$ cat src/rtl/sha256_pkg.sv
// Shared SHA-256 controller constants and state encoding.
// Pure declarations; no latency and no flow control of its own.
package sha256_pkg;

    localparam int SHA256_ROUNDS   = 64;
    localparam int SHA256_W_DIRECT = 16;
    localparam int SHA256_RND_W    = 6;

    typedef enum logic [2:0] {
        ST_IDLE   = 3'd0,
        ST_LOAD   = 3'd1,
        ST_ROUND  = 3'd2,
        ST_UPDATE = 3'd3,
        ST_DONE   = 3'd4
    } state_t;

endpackage

$ cat src/rtl/sha256_round_cnt.sv
// Round index counter: clear has priority, wraps to 0 after ROUNDS-1.
// Count visible one cycle after enable; no flow control.
module sha256_round_cnt
    import sha256_pkg::*;
#(
    parameter int ROUNDS = SHA256_ROUNDS
) (
    input  logic                    CLK,
    input  logic                    RST,
    input  logic                    clr,
    input  logic                    en,
    output logic [SHA256_RND_W-1:0] cnt,
    output logic                    tc
);

    assign tc = (cnt == SHA256_RND_W'(ROUNDS - 1));

    always_ff @(posedge CLK or posedge RST) begin
        if (RST) begin
            cnt <= '0;
        end else if (clr) begin
            cnt <= '0;
        end else if (en) begin
            cnt <= tc ? '0 : cnt + SHA256_RND_W'(1);
        end
    end

endmodule

$ cat src/rtl/sha256_round_ctrl.sv
// SHA-256 block sequencer: start at +1, ROUNDS round cycles, upd_en, digest_valid on last block.
// blk_ready only in IDLE, so upstream holds the block; SHA256_CTRL_ABORT_EN adds an abort input.
module sha256_round_ctrl
    import sha256_pkg::*;
#(
    parameter int ROUNDS = SHA256_ROUNDS
) (
    input  logic                    CLK,
    input  logic                    RST,
    input  logic                    blk_valid,
    input  logic                    blk_first,
    input  logic                    blk_last,
`ifdef SHA256_CTRL_ABORT_EN
    input  logic                    abort,
`endif
    output logic                    blk_ready,
    output logic                    start,
    output logic                    sel_A,
    output logic [SHA256_RND_W-1:0] round,
    output logic                    round_en,
    output logic                    w_sel,
    output logic                    upd_en,
    output logic                    digest_valid,
    output logic                    busy
);

    state_t state;
    state_t state_nxt;
    logic   first_q;
    logic   last_q;
    logic   msg_open;
    logic   accept;
    logic   abort_hit;
    logic   rnd_tc;

    // blk_ready is a flop that mirrors state==IDLE
    assign accept = blk_valid & blk_ready;

`ifdef SHA256_CTRL_ABORT_EN
    assign abort_hit = abort & (state != ST_IDLE);
`else
    assign abort_hit = 1'b0;
`endif

    always_comb begin
        state_nxt = state;
        case (state)
            ST_IDLE:   if (accept) state_nxt = ST_LOAD;
            ST_LOAD:   state_nxt = ST_ROUND;
            ST_ROUND:  if (rnd_tc) state_nxt = ST_UPDATE;
            ST_UPDATE: state_nxt = last_q ? ST_DONE : ST_IDLE;
            ST_DONE:   state_nxt = ST_IDLE;
            default:   state_nxt = ST_IDLE;
        endcase
        if (abort_hit) state_nxt = ST_IDLE;
    end

    sha256_round_cnt #(
        .ROUNDS (ROUNDS)
    ) u_cnt (
        .CLK (CLK),
        .RST (RST),
        .clr ((state == ST_LOAD) | abort_hit),
        .en  (state == ST_ROUND),
        .cnt (round),
        .tc  (rnd_tc)
    );

    always_ff @(posedge CLK or posedge RST) begin
        if (RST) begin
            state        <= ST_IDLE;
            first_q      <= 1'b0;
            last_q       <= 1'b0;
            msg_open     <= 1'b0;
            blk_ready    <= 1'b1;
            start        <= 1'b0;
            round_en     <= 1'b0;
            upd_en       <= 1'b0;
            digest_valid <= 1'b0;
            busy         <= 1'b0;
        end else begin
            state <= state_nxt;
            if (accept) begin
                first_q <= blk_first;
                last_q  <= blk_last;
            end
            if (abort_hit) begin
                msg_open <= 1'b0;
            end else if (state == ST_LOAD) begin
                msg_open <= 1'b1;
            end else if ((state == ST_UPDATE) && last_q) begin
                msg_open <= 1'b0;
            end
            blk_ready    <= (state_nxt == ST_IDLE);
            start        <= (state_nxt == ST_LOAD);
            round_en     <= (state_nxt == ST_ROUND);
            upd_en       <= (state_nxt == ST_UPDATE);
            digest_valid <= (state_nxt == ST_DONE);
            busy         <= (state_nxt != ST_IDLE);
        end
    end

    // msg_open still holds its pre-block value while start is high
    assign sel_A = start & (first_q | ~msg_open);
    assign w_sel = round_en & (round < SHA256_RND_W'(SHA256_W_DIRECT));

endmodule

$ cat config.mk
export PLATFORM = ihp-sg13g2
export DESIGN_NAME = sha256_round_ctrl
export DESIGN_NICKNAME = d
export VERILOG_FILES = /design/src/rtl/sha256_pkg.sv /design/src/rtl/sha256_round_cnt.sv /design/src/rtl/sha256_round_ctrl.sv
export SDC_FILE = /design/constraint.sdc
export NUM_CORES = 1
export LEC_CHECK = 0
export BUFFER_PORTS_ARGS = -buffer_cell sg13g2_buf_2
export CAP_MARGIN = 20
export CORE_UTILIZATION = 30
export DETAILED_ROUTE_END_ITERATION = 8
export GPL_TIMING_DRIVEN = 0
export PLACE_DENSITY = 0.52
export SLEW_MARGIN = 20
export SYNTH_ARGS = -nofsm -noshare
export SYNTH_HDL_FRONTEND = slang
export SYNTH_SLANG_ARGS = --single-unit
$ cat constraint.sdc
create_clock -name CLK -period 1.3 [get_ports CLK]
set_input_delay 0.13 -clock CLK [delete_from_list [all_inputs] [get_ports CLK]]
set_output_delay 0.13 -clock CLK [all_outputs]
set_load 0.05 [all_outputs]
# After elaboration in Yosys (flattened, before gate mapping)
# Index checks and enable logic that the tools add are counted.
# word_totals
register_bits,18
# op_classes
n_bitwise,5
reduce_logical,6
eq_ne,8
addsub,1
magnitude_cmp,1
muxes,9
# ops
cell,n
6-bit two-way mux,3
"3-bit by 2-bit == test with 1-bit output, second input constant",4
3-bit one-hot mux with 4 select lines,1
3-bit two-way mux,3
"6-bit by 1-bit adder with 6-bit output, second input constant",1
"3-bit by 1-bit == test with 1-bit output, second input constant",2
"6-bit == test, second input constant",1
3-bit zero test,2
"6-bit by 5-bit < comparator with 1-bit output, second input constant",1
2-bit nonzero test,2
1-bit bitwise AND,3
"3-bit == test, second input constant",1
3-bit nonzero test,1
1-bit two-way mux,2
1-bit logical AND,1
1-bit NOT,1
1-bit bitwise OR,1

# Logic depth before layout (Yosys ltp)
# Gate-level depths: netlist of run 1.
# logic_depth
depth_word,4
ltp_mapped,5
mapped_depth_nobuf,4

# Modules after synthesis
# From an unflattened synthesis of run 1, not the netlist that was laid out.
# unflattened
hier_cells,70
hier_area_um2,1351.7
# modules_own_cells
mod,cells_per_inst,area_per_inst_um2,seq_area_each_um2,n_inst
sha256_round_ctrl,41,834.6,538.9,1
sha256_round_cnt,29,517.1,293.9,1

# Least setup slack after synthesis of run 1
# Ideal clock, no wire load.
# synth_timing
path_type,register to register
startpoint,register u_cnt.cnt[0]
endpoint,register u_cnt.cnt[3]
n_path_buf,0
period_less_slack_ns,1.069
t_required_ns,1.181
setup_ns,0.119
path_stages_with_launch,5
t_arrival_ns,0.950
setup_slack_ns,0.231
path_cell_list,dfrbpq_1 nand3b_1 nor2_2 mux2_1 a21o_1
# synth_via
elab_chain_len,4
word_cells_on_any_way,5
cone_classes,add/sub (1); eq/ne (1); mux (3)
# synth_lines
element,line_no,rtl
"start, declared",sha256_round_cnt.sv:12,"output logic [SHA256_RND_W-1:0] cnt,"
"start signal, assigned",sha256_round_cnt.sv:24,cnt <= tc ? '0 : cnt + SHA256_RND_W'(1);
6-bit by 1-bit adder with 6-bit output or 6-bit == test (tied branches),"sha256_round_cnt.sv:24, sha256_round_cnt.sv:16",
6-bit two-way mux (*),sha256_round_cnt.sv:24,
6-bit two-way mux (*),sha256_round_cnt.sv:23,end else if (en) begin
6-bit two-way mux (*),sha256_round_cnt.sv:21,end else if (clr) begin
# Every way passes the cells marked *; elsewhere a longest branch is shown, timed or not. The select of a mux whose other input is x is not followed.
# A chain may end at the register's enable or synchronous reset.

# Worst setup path after layout of run 1
# layout_timing
startpoint,register state[0]
endpoint,register u_cnt.cnt[3]
# layout_via
elab_chain_len,2
word_cells_on_any_way,4
cone_classes,eq/ne (2); mux (1); reduce/logical (1)
# layout_lines
element,line_no,rtl
"start, declared",sha256_round_ctrl.sv:27,state_t state;
"start signal, assigned",sha256_round_ctrl.sv:82,state <= state_nxt;
3-bit by 1-bit == test with 1-bit output or 3-bit by 2-bit == test with 1-bit output (tied branches),"sha256_round_ctrl.sv:63, sha256_round_ctrl.sv:64",
6-bit two-way mux or 2-bit nonzero test (tied branches),--,
# Parallel ways exist; a longest one is shown, timed or not.

==> qor.txt, run 1 <==
==================================================================================================
Register bit total from synthesis ...................................................           17
RD Place Congestion .................................................................        0.439
Vias in the first global route ......................................................          662
Peak supply drop ....................................................................      1.81 mV
Crit Path Category ..................................................................      reg2reg
Remaining number of nets flagged by the antenna check after routing .................            0
Worst path max stage delay ..........................................................      0.22 ns
YS warnings .........................................................................            1
Sum of routed wire segments on Metal2 ...............................................      1450 um
Required time reported for the critical path endpoint ...............................      1.39 ns
Bufs on Longest Clock Path ..........................................................            2
Cell variety after synth ............................................................           24
Setup Skew ..........................................................................    0.0111 ns
Register-to-Register Setup Slack ....................................................      0.15 ns
Clock tree from TritonCTS ...........................................................        built
CP startpoint kind ..................................................................         flop
Total die area ......................................................................  11000 sq um
Placeable core area .................................................................   4700 sq um
Number of buffers inserted during clock tree synthesis ..............................            5
Transition time of the tightest slew-check pin ......................................     0.230 ns
PortBufs ............................................................................           18
Number of detailed-route iterations in the first pass ...............................            4
Pins over their fanout limit ........................................................            0
Fin nets ............................................................................          117
Setup crit end kind .................................................................         flop
Most used flip-flop cell after synthesis ............................................ sg13g2_dfrbpq_1
Filler instances ....................................................................          314
Post-DR wirelength/cell .............................................................      21.8 um
Highest attainable clock frequency ..................................................      869 MHz
Sequential share of the synthesized area ............................................        0.571
Number of rows created at floorplan .................................................           18
Clock root buffer ................................................................... sg13g2_buf_2
Synthesized cell area ...............................................................   1460 sq um
Number of instances resized during post-cts repair ..................................            0
Pins Over Slew Limit ................................................................            0
Post-Synthesis Mean Instance Area ...................................................   17.8 sq um
Depth of the CTS H-tree .............................................................            2
Worst path setup slack after routing ................................................     0.150 ns
Die Y ...............................................................................       105 um
Uppermost metal layer occupied by signal nets .......................................       Metal4
Fin. Hold Viols .....................................................................            0
Die width ...........................................................................       105 um
Setup violations, final .............................................................            0
First-pass GRT wire length ..........................................................      4050 um
Class of the tightest hold or removal check .........................................       in2reg
Post-route DRC ......................................................................            0
Ports ...............................................................................           19
Initial detailed-routing violation count ............................................           45
Power density over the cells ........................................................  519 nW/um^2
Pwr Total ...........................................................................       893 uW
Maximum fanout count along the critical path ........................................            8
Total Routed Length .................................................................      2460 um
Clk Latency, worst-skew pair ........................................................      0.19 ns
Number of cells in the finished layout apart from fillers ...........................          113
Area growth from synthesis to final layout ..........................................        17.9%
Length of routed Metal4 wiring ......................................................         3 um
Total Metal3 wirelength after detailed routing ......................................      1010 um
Setup Buffers After CTS .............................................................            0
Post-layout minimum cycle time ......................................................      1.15 ns
CP Data Arrival Time ................................................................      1.24 ns
LEAKAGE .............................................................................       192 nW
Worst path cell trace ............................................................... buf_8 -> buf_1 -> nand3b_1 -> nor2_2 -> mux2_1 -> a21o_1
Diodes inserted .....................................................................            0
Dpl hpwl ............................................................................      1910 um
Initial Util ........................................................................        0.310
Number of cells produced by synthesis ...............................................           82
Sink count of the clock tree ........................................................           17
Max Cap Viol ........................................................................            0
Final worst path period share .......................................................        0.885
Placement-stage worst setup slack ...................................................     0.146 ns
Overall Global Routing Usage ........................................................       0.0350
Maximum number of pins on one net before global-route repair ........................            9
Fraction of final layout cells with drive strength greater than 1 ...................        0.248
Crit-path slowest cell .............................................................. sg13g2_nand3b_1
Number of vias in the routed layout .................................................          599
Worst rel slew slack ................................................................        0.908
Clock transition time at the flip-flop clock pins of the worst setup and hold paths .      0.06 ns
Placed cells ........................................................................          105
Count of hold-fix buffers inserted at cts ...........................................            0
Post-DR vias/cell ...................................................................         5.30
Net count of the mapped netlist .....................................................           87
Run status ..........................................................................    completed
Setup_tns ...........................................................................         0 ns
Remaining global-route overflow .....................................................            0
Number of antenna violations at the first check in global routing ...................            0
Tap cell count ......................................................................            0
Setup repair after global routing missed its margin .................................           no
==================================================================================================
==> area by class of cell <==
class	count	area, sq um	share of cell area
timing repair buffer	23	200	0.116
multi-input combinational	53	537	0.312
clock buffer	5	45.4	0.0264
clock inverter	3	16.3	0.00949
inverter	9	49.0	0.0285
sequential	17	833	0.484
buffer	3	39.9	0.0232
==> cell usage after synthesis, types with 2 or more instances <==
master            n  area share
sg13g2_a21o_1     3       0.026
sg13g2_mux2_1     3       0.037
sg13g2_and2_1     2       0.012
sg13g2_dfrbpq_1  17        0.57
sg13g2_o21ai_1    7       0.044
sg13g2_nor2b_1    3       0.019
sg13g2_xnor2_1    2       0.020
sg13g2_inv_1      9       0.034
sg13g2_nand2_1    6       0.030
sg13g2_a21oi_1    3       0.019
sg13g2_a22oi_1    2       0.015
sg13g2_nand2b_1   2       0.012
sg13g2_nor2_1     8       0.040
sg13g2_nand3_1    3       0.019
sg13g2_nor3_1     3       0.019
==> sequential cells by signal (all words and copies together) (netlist names) <==
register / count
start: 1
blk_ready: 1
first_q: 1
round_en: 1
busy: 1
msg_open: 1
state: 2
u_cnt.cnt: 6
digest_valid: 1
upd_en: 1
last_q: 1
==> placed cells by master, fill, tap and decap left out, types with 6 or more instances in the layout <==
master and n:
sg13g2_buf_2 24, sg13g2_dfrbpq_1 17, sg13g2_inv_1 12, sg13g2_nor2_1 8, sg13g2_o21ai_1 7, sg13g2_buf_1 6, sg13g2_nand2_1 6
==> final timing paths <==
| kind | from | end | depth (start not counted) |
|---|---|---|---|
| worst max-delay path | state[0]$_DFF_PP0_ | u_cnt.cnt[3]$_DFFE_PP0P_ | 6 |
| worst min-delay path | blk_last | last_q$_DFFE_PP0P_ | 2 |
| worst max register to register | state[0]$_DFF_PP0_ | u_cnt.cnt[3]$_DFFE_PP0P_ | 6 |
| worst min register to register | msg_open$_DFFE_PP0P_ | msg_open$_DFFE_PP0P_ | 1 |
| max in group asynchronous | RST | u_cnt.cnt[0]$_DFFE_PP0P_ | 4 |
| min in group asynchronous | RST | upd_en$_DFF_PP0_ | 2 |
==> worst max-delay path: cells and delay by family, from the launching register on <==
| kind | cells | cell delay, ns |
|---|---|---|
| AND/OR/NAND/NOR | 2 | 0.35 |
| AO/OA/AOI/OAI | 1 | 0.11 |
| multiplexers | 1 | 0.18 |
| buffers and inverters | 2 | 0.22 |
| flip-flops | 1 | 0.19 |
==> stage by stage <==
step | instance area [sq um] | hold slack [ns] | utilization
CTS | 1720 | 0.131 | 0.366
global route | 1720 | 0.118 | 0.366
finish | 1720 | 0.135 | 0.366
detailed placement | 1660 | 0.310 | 0.353
global placement | 1620 | 0.307 | 0.345
floorplan | 1460 | 0.259 | -
==> power by group <==
group / switching, mW / internal [mW]
logic: 0.00853 / 0.00645
clock network: 0.118 / 0.0833
registers: 0.00126 / 0.675
==> cell families (layout without fill, tap and decap cells) <==
| kind of cell | after synthesis | count (layout) | synth area share |
|---|---|---|---|
| simple gates | 33 | 33 | 0.208 |
| flops | 17 | 17 | 0.571 |
| compound gates | 15 | 15 | 0.103 |
| buf+inv | 12 | 43 | 0.0609 |
| mux | 3 | 3 | 0.0373 |
| xor+xnor | 2 | 2 | 0.0199 |
==> metal layers <==
| layer | GRT usage | vias to the layer above |
|---|---|---|
| Metal2 | 0.0966 | 250 |
| Metal1 | - | 347 |
| Metal4 | 0 | 0 |
| Metal3 | 0.0498 | 2 |
| Metal5 | 0 | - |
Power figures use the tool's default switching activity.
==> run 2: changes to the inputs <==
--- a/config.mk
+++ b/config.mk
@@ -5,6 +5,7 @@
 export SDC_FILE = /design/constraint.sdc
 export NUM_CORES = 1
 export LEC_CHECK = 0
+export ABC_AREA = 1
 export BUFFER_PORTS_ARGS = -buffer_cell sg13g2_buf_2
 export CAP_MARGIN = 20
 export CORE_UTILIZATION = 30
==> constraint.sdc (replaced) <==
create_clock -name CLK -period 1.1 [get_ports CLK]
set_input_delay 0.11 -clock CLK [delete_from_list [all_inputs] [get_ports CLK]]
set_output_delay 0.11 -clock CLK [all_outputs]
set_load 0.05 [all_outputs]
==> qor.txt, run 2 <==
==================================================================================================
Run status ..........................................................................    completed
Clk Latency, worst-skew pair ........................................................      0.18 ns
Remaining global-route overflow .....................................................            0
Remaining number of nets flagged by the antenna check after routing .................            0
Top library cells by usage in the layout, fill and taps aside ....................... sg13g2_buf_2, sg13g2_dfrbpq_1, sg13g2_inv_1
Total Routed Length .................................................................      2210 um
Seq pwr share .......................................................................        0.763
Fraction of the mapped netlist area in simple logic gates ...........................        0.232
Post-route design area ..............................................................   1540 sq um
Initial detailed-routing violation count ............................................           36
Post-DR wirelength/cell .............................................................      21.6 um
Count of hold-fix buffers inserted at cts ...........................................            0
Leading cell types by count after synthesis ......................................... sg13g2_dfrbpq_1, sg13g2_inv_1, sg13g2_nand2_1
Maximum fanout count along the critical path ........................................            6
Setup_tns ...........................................................................         0 ns
Number of instances resized during post-cts repair ..................................            0
Class of the tightest hold or removal check .........................................       in2reg
Post-DR vias/cell ...................................................................         5.17
Peak supply drop ....................................................................      2.28 mV
Top cell type's share of synthesized area ...........................................        0.640
Clock tree from TritonCTS ...........................................................        built
Setup Skew ..........................................................................   0.00279 ns
Maximum number of pins on one net before global-route repair ........................            9
Cell Area, Placed ...................................................................   1480 sq um
Sink count of the clock tree ........................................................           17
Most frequent cell after synthesis .................................................. sg13g2_dfrbpq_1
Total die area ......................................................................  10200 sq um
Setup repair after global routing missed its margin .................................           no
Required time reported for the critical path endpoint ...............................      1.16 ns
Number of detailed-route iterations in the first pass ...............................            4
PortBufs ............................................................................           18
Pins over their fanout limit ........................................................            0
Initial Util ........................................................................        0.310
Number of buffers inserted during clock tree synthesis ..............................            5
Sequential share of the synthesized area ............................................        0.640
Setup crit end kind .................................................................         flop
Switching Power .....................................................................       142 uW
Diodes inserted .....................................................................            0
Net count of the mapped netlist .....................................................           79
Setup violations, final .............................................................            0
Switching share of total power ......................................................        0.137
Transition time of the tightest slew-check pin ......................................     0.312 ns
Flip-flop count of the largest register, all copies and words added .................            6
Synthesized-area fraction occupied by ao, oa, aoi and oai cells .....................       0.0558
Depth of the CTS H-tree .............................................................            2
Area leader, netlist ................................................................ sg13g2_dfrbpq_1
Final worst path period share .......................................................        0.890
Post-route DRC ......................................................................            0
Dominant combinational cell family by area after synthesis .......................... simple AND/OR/NAND/NOR gates
Highest attainable clock frequency ..................................................     1020 MHz
Crit-path slowest cell .............................................................. sg13g2_nand3b_1
LEAKAGE .............................................................................       171 nW
Most flops, register ................................................................    u_cnt.cnt
Worst path max stage delay ..........................................................      0.24 ns
Post-Synthesis Mean Instance Area ...................................................   17.6 sq um
Number of antenna violations at the first check in global routing ...................            0
Xor/xnor cell area share of the yosys netlist .......................................            0
CP startpoint kind ..................................................................         flop
Crit Path Category ..................................................................      reg2reg
Number of vias in the routed layout .................................................          527
Area growth from synthesis to final layout ..........................................        18.4%
Die width ...........................................................................       101 um
Tap cell count ......................................................................            0
Pins Over Slew Limit ................................................................            0
First-pass GRT wire length ..........................................................      3500 um
Clock transition time at the flip-flop clock pins of the worst setup and hold paths .      0.05 ns
Fin. Hold Viols .....................................................................            0
Placeable core area .................................................................   4190 sq um
Worst rel slew slack ................................................................        0.876
YS warnings .........................................................................            1
Max Cap Viol ........................................................................            0
Cell-internal power .................................................................       893 uW
Clock network fraction of design power ..............................................        0.223
Overall Global Routing Usage ........................................................       0.0336
Synthesized cell area ...............................................................   1300 sq um
Worst path cell trace ............................................................... nand3b_1 -> o21ai_1 -> nor2b_1
Register bit total from synthesis ...................................................           17
Number of rows created at floorplan .................................................           17
Dpl hpwl ............................................................................      1730 um
Cell types with the largest area share after synthesis .............................. sg13g2_dfrbpq_1, sg13g2_nand2_1, sg13g2_inv_1
CP Data Arrival Time ................................................................      1.04 ns
Bufs on Longest Clock Path ..........................................................            2
Mux share of post-synthesis cell area ...............................................       0.0139
Post-layout minimum cycle time ......................................................     0.979 ns
Ports ...............................................................................           19
RD Place Congestion .................................................................        0.472
Fraction of final layout cells with drive strength greater than 1 ...................        0.265
Most frequent standard cell in the layout excluding fill and tap cells .............. sg13g2_buf_2
Setup Buffers After CTS .............................................................            0
Fin nets ............................................................................          106
Number of cells produced by synthesis ...............................................           74
Leading registers by flop count ..................................................... u_cnt.cnt: 6 flops, state: 2 flops
Power density over the cells ........................................................  672 nW/um^2
Die Y ...............................................................................       101 um
Clock root buffer ................................................................... sg13g2_buf_2
Vias in the first global route ......................................................          553
Cell variety after synth ............................................................           16
Most used flip-flop cell after synthesis ............................................ sg13g2_dfrbpq_1
Part of the power in combinational logic ............................................        0.014
==================================================================================================
## run 2: cell types whose count changed in the layout (fill, tap and decap cells not counted), sizes merged, moves of 3 or more
cell	previous run	this run
buf	31	25
o21ai	7	3
inv	12	16
nand2	7	12
a21o	3	0
## run 2: per-stage QoR
step	setup slack [ns]	utilization	power, mW	hold slack, ns	cells
detailed placement	0.144	0.353	0.816	0.291	94
global placement	0.165	0.349	0.814	0.287	92
finish	0.121	0.367	1.03	0.101	102
CTS	0.103	0.367	1.04	0.0920	102
global route	0.00382	0.367	1.07	0.0812	102
floorplan	0.136	-	0.807	0.224	74
## run 2: layer usage
metal	wire length (um)	global-route usage	up-vias
Metal5	0	0	-
Metal4	32	0	0
Metal3	1030	0.0580	9
Metal2	1150	0.0789	220
Metal1	-	-	298
## run 2: power by group through the flow
stage | Sequential [mW] | Combinational (mW) | Clock, mW
5_1_grt | 0.787 | 0.0159 | 0.270
4_1_cts | 0.789 | 0.0147 | 0.241
3_5_place_dp | 0.801 | 0.0143 | 0
2_1_floorplan | 0.801 | 0.00585 | 0
3_3_place_gp | 0.801 | 0.0124 | 0
6_report | 0.790 | 0.0142 | 0.231
## run 2: layout make-up
cell class,count,area [sq um]
clock buffers,5,45.4
clock inverters,3,16.3
fillers,281,2650
inverters,13,76.2
multi-input cells,44,392
flip-flops and latches,17,833
repair buffers,20,178
## run 2: worst max-delay path, delay by kind of cell, from the launching register on
family           cells  cell delay (ns)
flip-flops           1             0.23
AND/OR/NAND/NOR      2             0.41
AO/OA/AOI/OAI        1             0.23
## run 2: logic make-up (layout without fill, tap and decap cells)
logic type	count (synthesis)	count (layout)
AO/OA/AOI/OAI	8	8
buffers and inverters	13	41
flip-flops	17	17
multiplexers	1	1
AND/OR/NAND/NOR	35	35
## run 2: worst paths after layout
| path | from | to | slack, ns | depth (start not counted) |
|---|---|---|---|---|
| worst max register to register | state[0]$_DFF_PP0_ | round_en$_DFF_PP0_ | 0.12 | 3 |
| worst min-delay path | blk_last | last_q$_DFFE_PP0P_ | 0.10 | 3 |
| worst min register to register | last_q$_DFFE_PP0P_ | last_q$_DFFE_PP0P_ | 0.30 | 2 |
| min in group asynchronous | RST | u_cnt.cnt[5]$_DFFE_PP0P_ | 0.19 | 2 |
| worst max-delay path | state[0]$_DFF_PP0_ | round_en$_DFF_PP0_ | 0.12 | 3 |
| max in group asynchronous | RST | blk_ready$_DFF_PP1_ | 0.36 | 4 |
==> run 3: changes to the inputs <==
--- a/config.mk
+++ b/config.mk
@@ -15,4 +15,5 @@
 export SLEW_MARGIN = 20
 export SYNTH_ARGS = -nofsm -noshare
 export SYNTH_HDL_FRONTEND = slang
+export SYNTH_HIERARCHICAL = 1
 export SYNTH_SLANG_ARGS = --single-unit
==> qor.txt, run 3 <==
==================================================================================================
Run status ..........................................................................    completed
Clock tree from TritonCTS ...........................................................        built
Power density over the cells ........................................................  647 nW/um^2
Fin. Hold Viols .....................................................................            0
Worst r2r src ....................................................................... state[1]$_DFF_PP0_
Register-to-Register Setup Slack ....................................................      0.12 ns
Maximum fanout count along the critical path ........................................            5
Max Cap Viol ........................................................................            0
Top library cells by usage in the layout, fill and taps aside ....................... sg13g2_buf_2, sg13g2_inv_1, sg13g2_dfrbpq_1
Fraction of final layout cells with drive strength greater than 1 ...................        0.349
Transition time of the tightest slew-check pin ......................................     0.324 ns
Pins over their fanout limit ........................................................            0
Post-DR vias/cell ...................................................................         5.11
CP startpoint kind ..................................................................         flop
Sink count of the clock tree ........................................................           17
Bufs on Longest Clock Path ..........................................................            2
RD Place Congestion .................................................................        0.451
Number of cells produced by synthesis ...............................................           79
Part of the power in combinational logic ............................................        0.014
Xor/xnor cell area share of the yosys netlist .......................................            0
Highest attainable clock frequency ..................................................     1020 MHz
Cell-internal power .................................................................       898 uW
Fin nets ............................................................................          110
Die width ...........................................................................       103 um
Class of the tightest hold or removal check .........................................       in2reg
Number of vias in the routed layout .................................................          542
Synthesized-area fraction occupied by ao, oa, aoi and oai cells .....................       0.0263
LEAKAGE .............................................................................       175 nW
Final worst path period share .......................................................        0.890
Required time reported for the critical path endpoint ...............................      1.16 ns
Remaining global-route overflow .....................................................            0
Cell variety after synth ............................................................           16
Area leader, netlist ................................................................ sg13g2_dfrbpq_1
Most frequent cell after synthesis .................................................. sg13g2_dfrbpq_1
Number of buffers inserted during clock tree synthesis ..............................            5
Pins Over Slew Limit ................................................................            0
Register bit total from synthesis ...................................................           17
Depth of the CTS H-tree .............................................................            2
Number of rows created at floorplan .................................................           17
Mux share of post-synthesis cell area ...............................................       0.0263
Seq pwr share .......................................................................        0.763
Vias in the first global route ......................................................          617
Most frequent standard cell in the layout excluding fill and tap cells .............. sg13g2_buf_2
Number of antenna violations at the first check in global routing ...................            0
Final Core Density ..................................................................        0.373
Pwr Total ...........................................................................      1.04 mW
Leading cell types by count after synthesis ......................................... sg13g2_dfrbpq_1, sg13g2_inv_1, sg13g2_nand2_1
Hold Crit Start .....................................................................    blk_first
Post-route DRC ......................................................................            0
Synthesized cell area ...............................................................   1380 sq um
Setup repair after global routing missed its margin .................................           no
Total die area ......................................................................  10600 sq um
Peak supply drop ....................................................................      2.49 mV
Initial detailed-routing violation count ............................................           25
Leading registers by flop count ..................................................... u_cnt/cnt: 6 flops, state: 3 flops
Setup violations, final .............................................................            0
CP Data Arrival Time ................................................................      1.03 ns
Dominant combinational cell family by area after synthesis .......................... simple AND/OR/NAND/NOR gates
Switching share of total power ......................................................        0.138
Net count of the mapped netlist .....................................................           84
Total Metal3 wirelength after detailed routing ......................................       886 um
Number of detailed-route iterations in the first pass ...............................            4
First-pass GRT wire length ..........................................................      3700 um
Sequential share of the synthesized area ............................................        0.604
Post-DR wirelength/cell .............................................................      20.9 um
Sum of routed wire segments on Metal2 ...............................................      1310 um
Clk Latency, worst-skew pair ........................................................      0.18 ns
Ports ...............................................................................           19
Area growth from synthesis to final layout ..........................................        16.8%
Worst rel slew slack ................................................................        0.871
Flip-flop count of the largest register, all copies and words added .................            6
Clock network fraction of design power ..............................................        0.223
Setup Skew ..........................................................................   0.00352 ns
Setup_tns ...........................................................................         0 ns
Clock root buffer ................................................................... sg13g2_buf_2
Post-Synthesis Mean Instance Area ...................................................   17.5 sq um
Initial Util ........................................................................        0.319
Remaining number of nets flagged by the antenna check after routing .................            0
Diodes inserted .....................................................................            0
Placeable core area .................................................................   4320 sq um
Min Hold Slack ......................................................................     0.118 ns
Switching Power .....................................................................       144 uW
Dpl hpwl ............................................................................      1730 um
Overall Global Routing Usage ........................................................       0.0339
Most flops, register ................................................................    u_cnt/cnt
Maximum number of pins on one net before global-route repair ........................            9
Post-layout minimum cycle time ......................................................     0.979 ns
Most used flip-flop cell after synthesis ............................................ sg13g2_dfrbpq_1
Crit Path Category ..................................................................      reg2reg
Number of instances resized during post-cts repair ..................................            0
Die Y ...............................................................................       103 um
Cell types with the largest area share after synthesis .............................. sg13g2_dfrbpq_1, sg13g2_inv_1, sg13g2_nand2_1
PortBufs ............................................................................           18
Setup crit end kind .................................................................         flop
Top cell type's share of synthesized area ...........................................        0.604
Setup Buffers After CTS .............................................................            0
Count of hold-fix buffers inserted at cts ...........................................            0
Tap cell count ......................................................................            0
Length of routed Metal4 wiring ......................................................        18 um
Total Routed Length .................................................................      2210 um
Clock transition time at the flip-flop clock pins of the worst setup and hold paths .      0.05 ns
First element of the critical path .................................................. state[1]$_DFF_PP0_
Fraction of the mapped netlist area in simple logic gates ...........................        0.280
YS warnings .........................................................................            4
==================================================================================================
-- run 3: cell types whose count changed after synthesis, sizes merged --
cell,delta
a21oi,-3
nor3,+3
inv,+2
nor2,+2
and2,+1
and3,-1
mux2,+1
nand2,+1
nand2b,-1
nand3,+1
nand3b,-1
nor2b,+1
o21ai,-1
-- run 3: logic make-up (layout without fill, tap and decap cells) --
group,after synthesis,count (layout)
buffers and inverters,15,42
AO/OA/AOI/OAI,4,4
flip-flops,17,17
multiplexers,2,2
AND/OR/NAND/NOR,41,41
-- run 3: critical path, stage by stage (launching register included) --
cell and delay [ns]:
sg13g2_dfrbpq_1 0.24, sg13g2_inv_4 0.05, sg13g2_nor3_2 0.18, sg13g2_nand2_2 0.14
sg13g2_inv_1 0.09, sg13g2_a21oi_1 0.08, sg13g2_nor3_1 0.08
-- run 3: path summary, 6_finish.rpt --
check                                           end  cells after the start
hold / removal                  first_q$_DFFE_PP0P_                      2
hold reg to reg                msg_open$_DFFE_PP0P_                      2
max in group asynchronous        round_en$_DFF_PP0_                      3
setup / recovery           u_cnt/cnt[4]$_DFFE_PP0P_                      6
setup reg to reg           u_cnt/cnt[4]$_DFFE_PP0P_                      6
min in group asynchronous        state[0]$_DFF_PP0_                      2
-- run 3: per-layer routing --
layer	GRT usage	vias up	share of wire
Metal2	0.0923	228	0.59
Metal4	0	0	0.0081
Metal5	0	-	0
Metal1	-	312	-
Metal3	0.0491	2	0.40
-- run 3: cell type report --
| cell class | instances | area [sq um] |
|---|---|---|
| multi-input combinational | 47 | 459 |
| timing repair buffer | 19 | 171 |
| fill | 289 | 2710 |
| clock buffer | 5 | 45.4 |
| sequential | 17 | 833 |
| clock inverter | 3 | 16.3 |
| inverter | 15 | 87.1 |
-- run 3: through the flow --
stage	setup slack, ns	cells	area, sq um
3_3_place_gp	0.161	97	1540
3_5_place_dp	0.161	98	1550
5_1_grt	0.0133	106	1610
6_report	0.121	106	1610
4_1_cts	0.134	106	1610
2_1_floorplan	0.121	79	1380
-- run 3: power by group through the flow --
stage / combinational (mW) / clock, mW / sequential, mW
global route: 0.0170 / 0.262 / 0.793
floorplan: 0.00657 / 0 / 0.807
finish: 0.0148 / 0.232 / 0.795
detailed placement: 0.0152 / 0 / 0.807
CTS: 0.0154 / 0.241 / 0.794
global placement: 0.0141 / 0 / 0.807
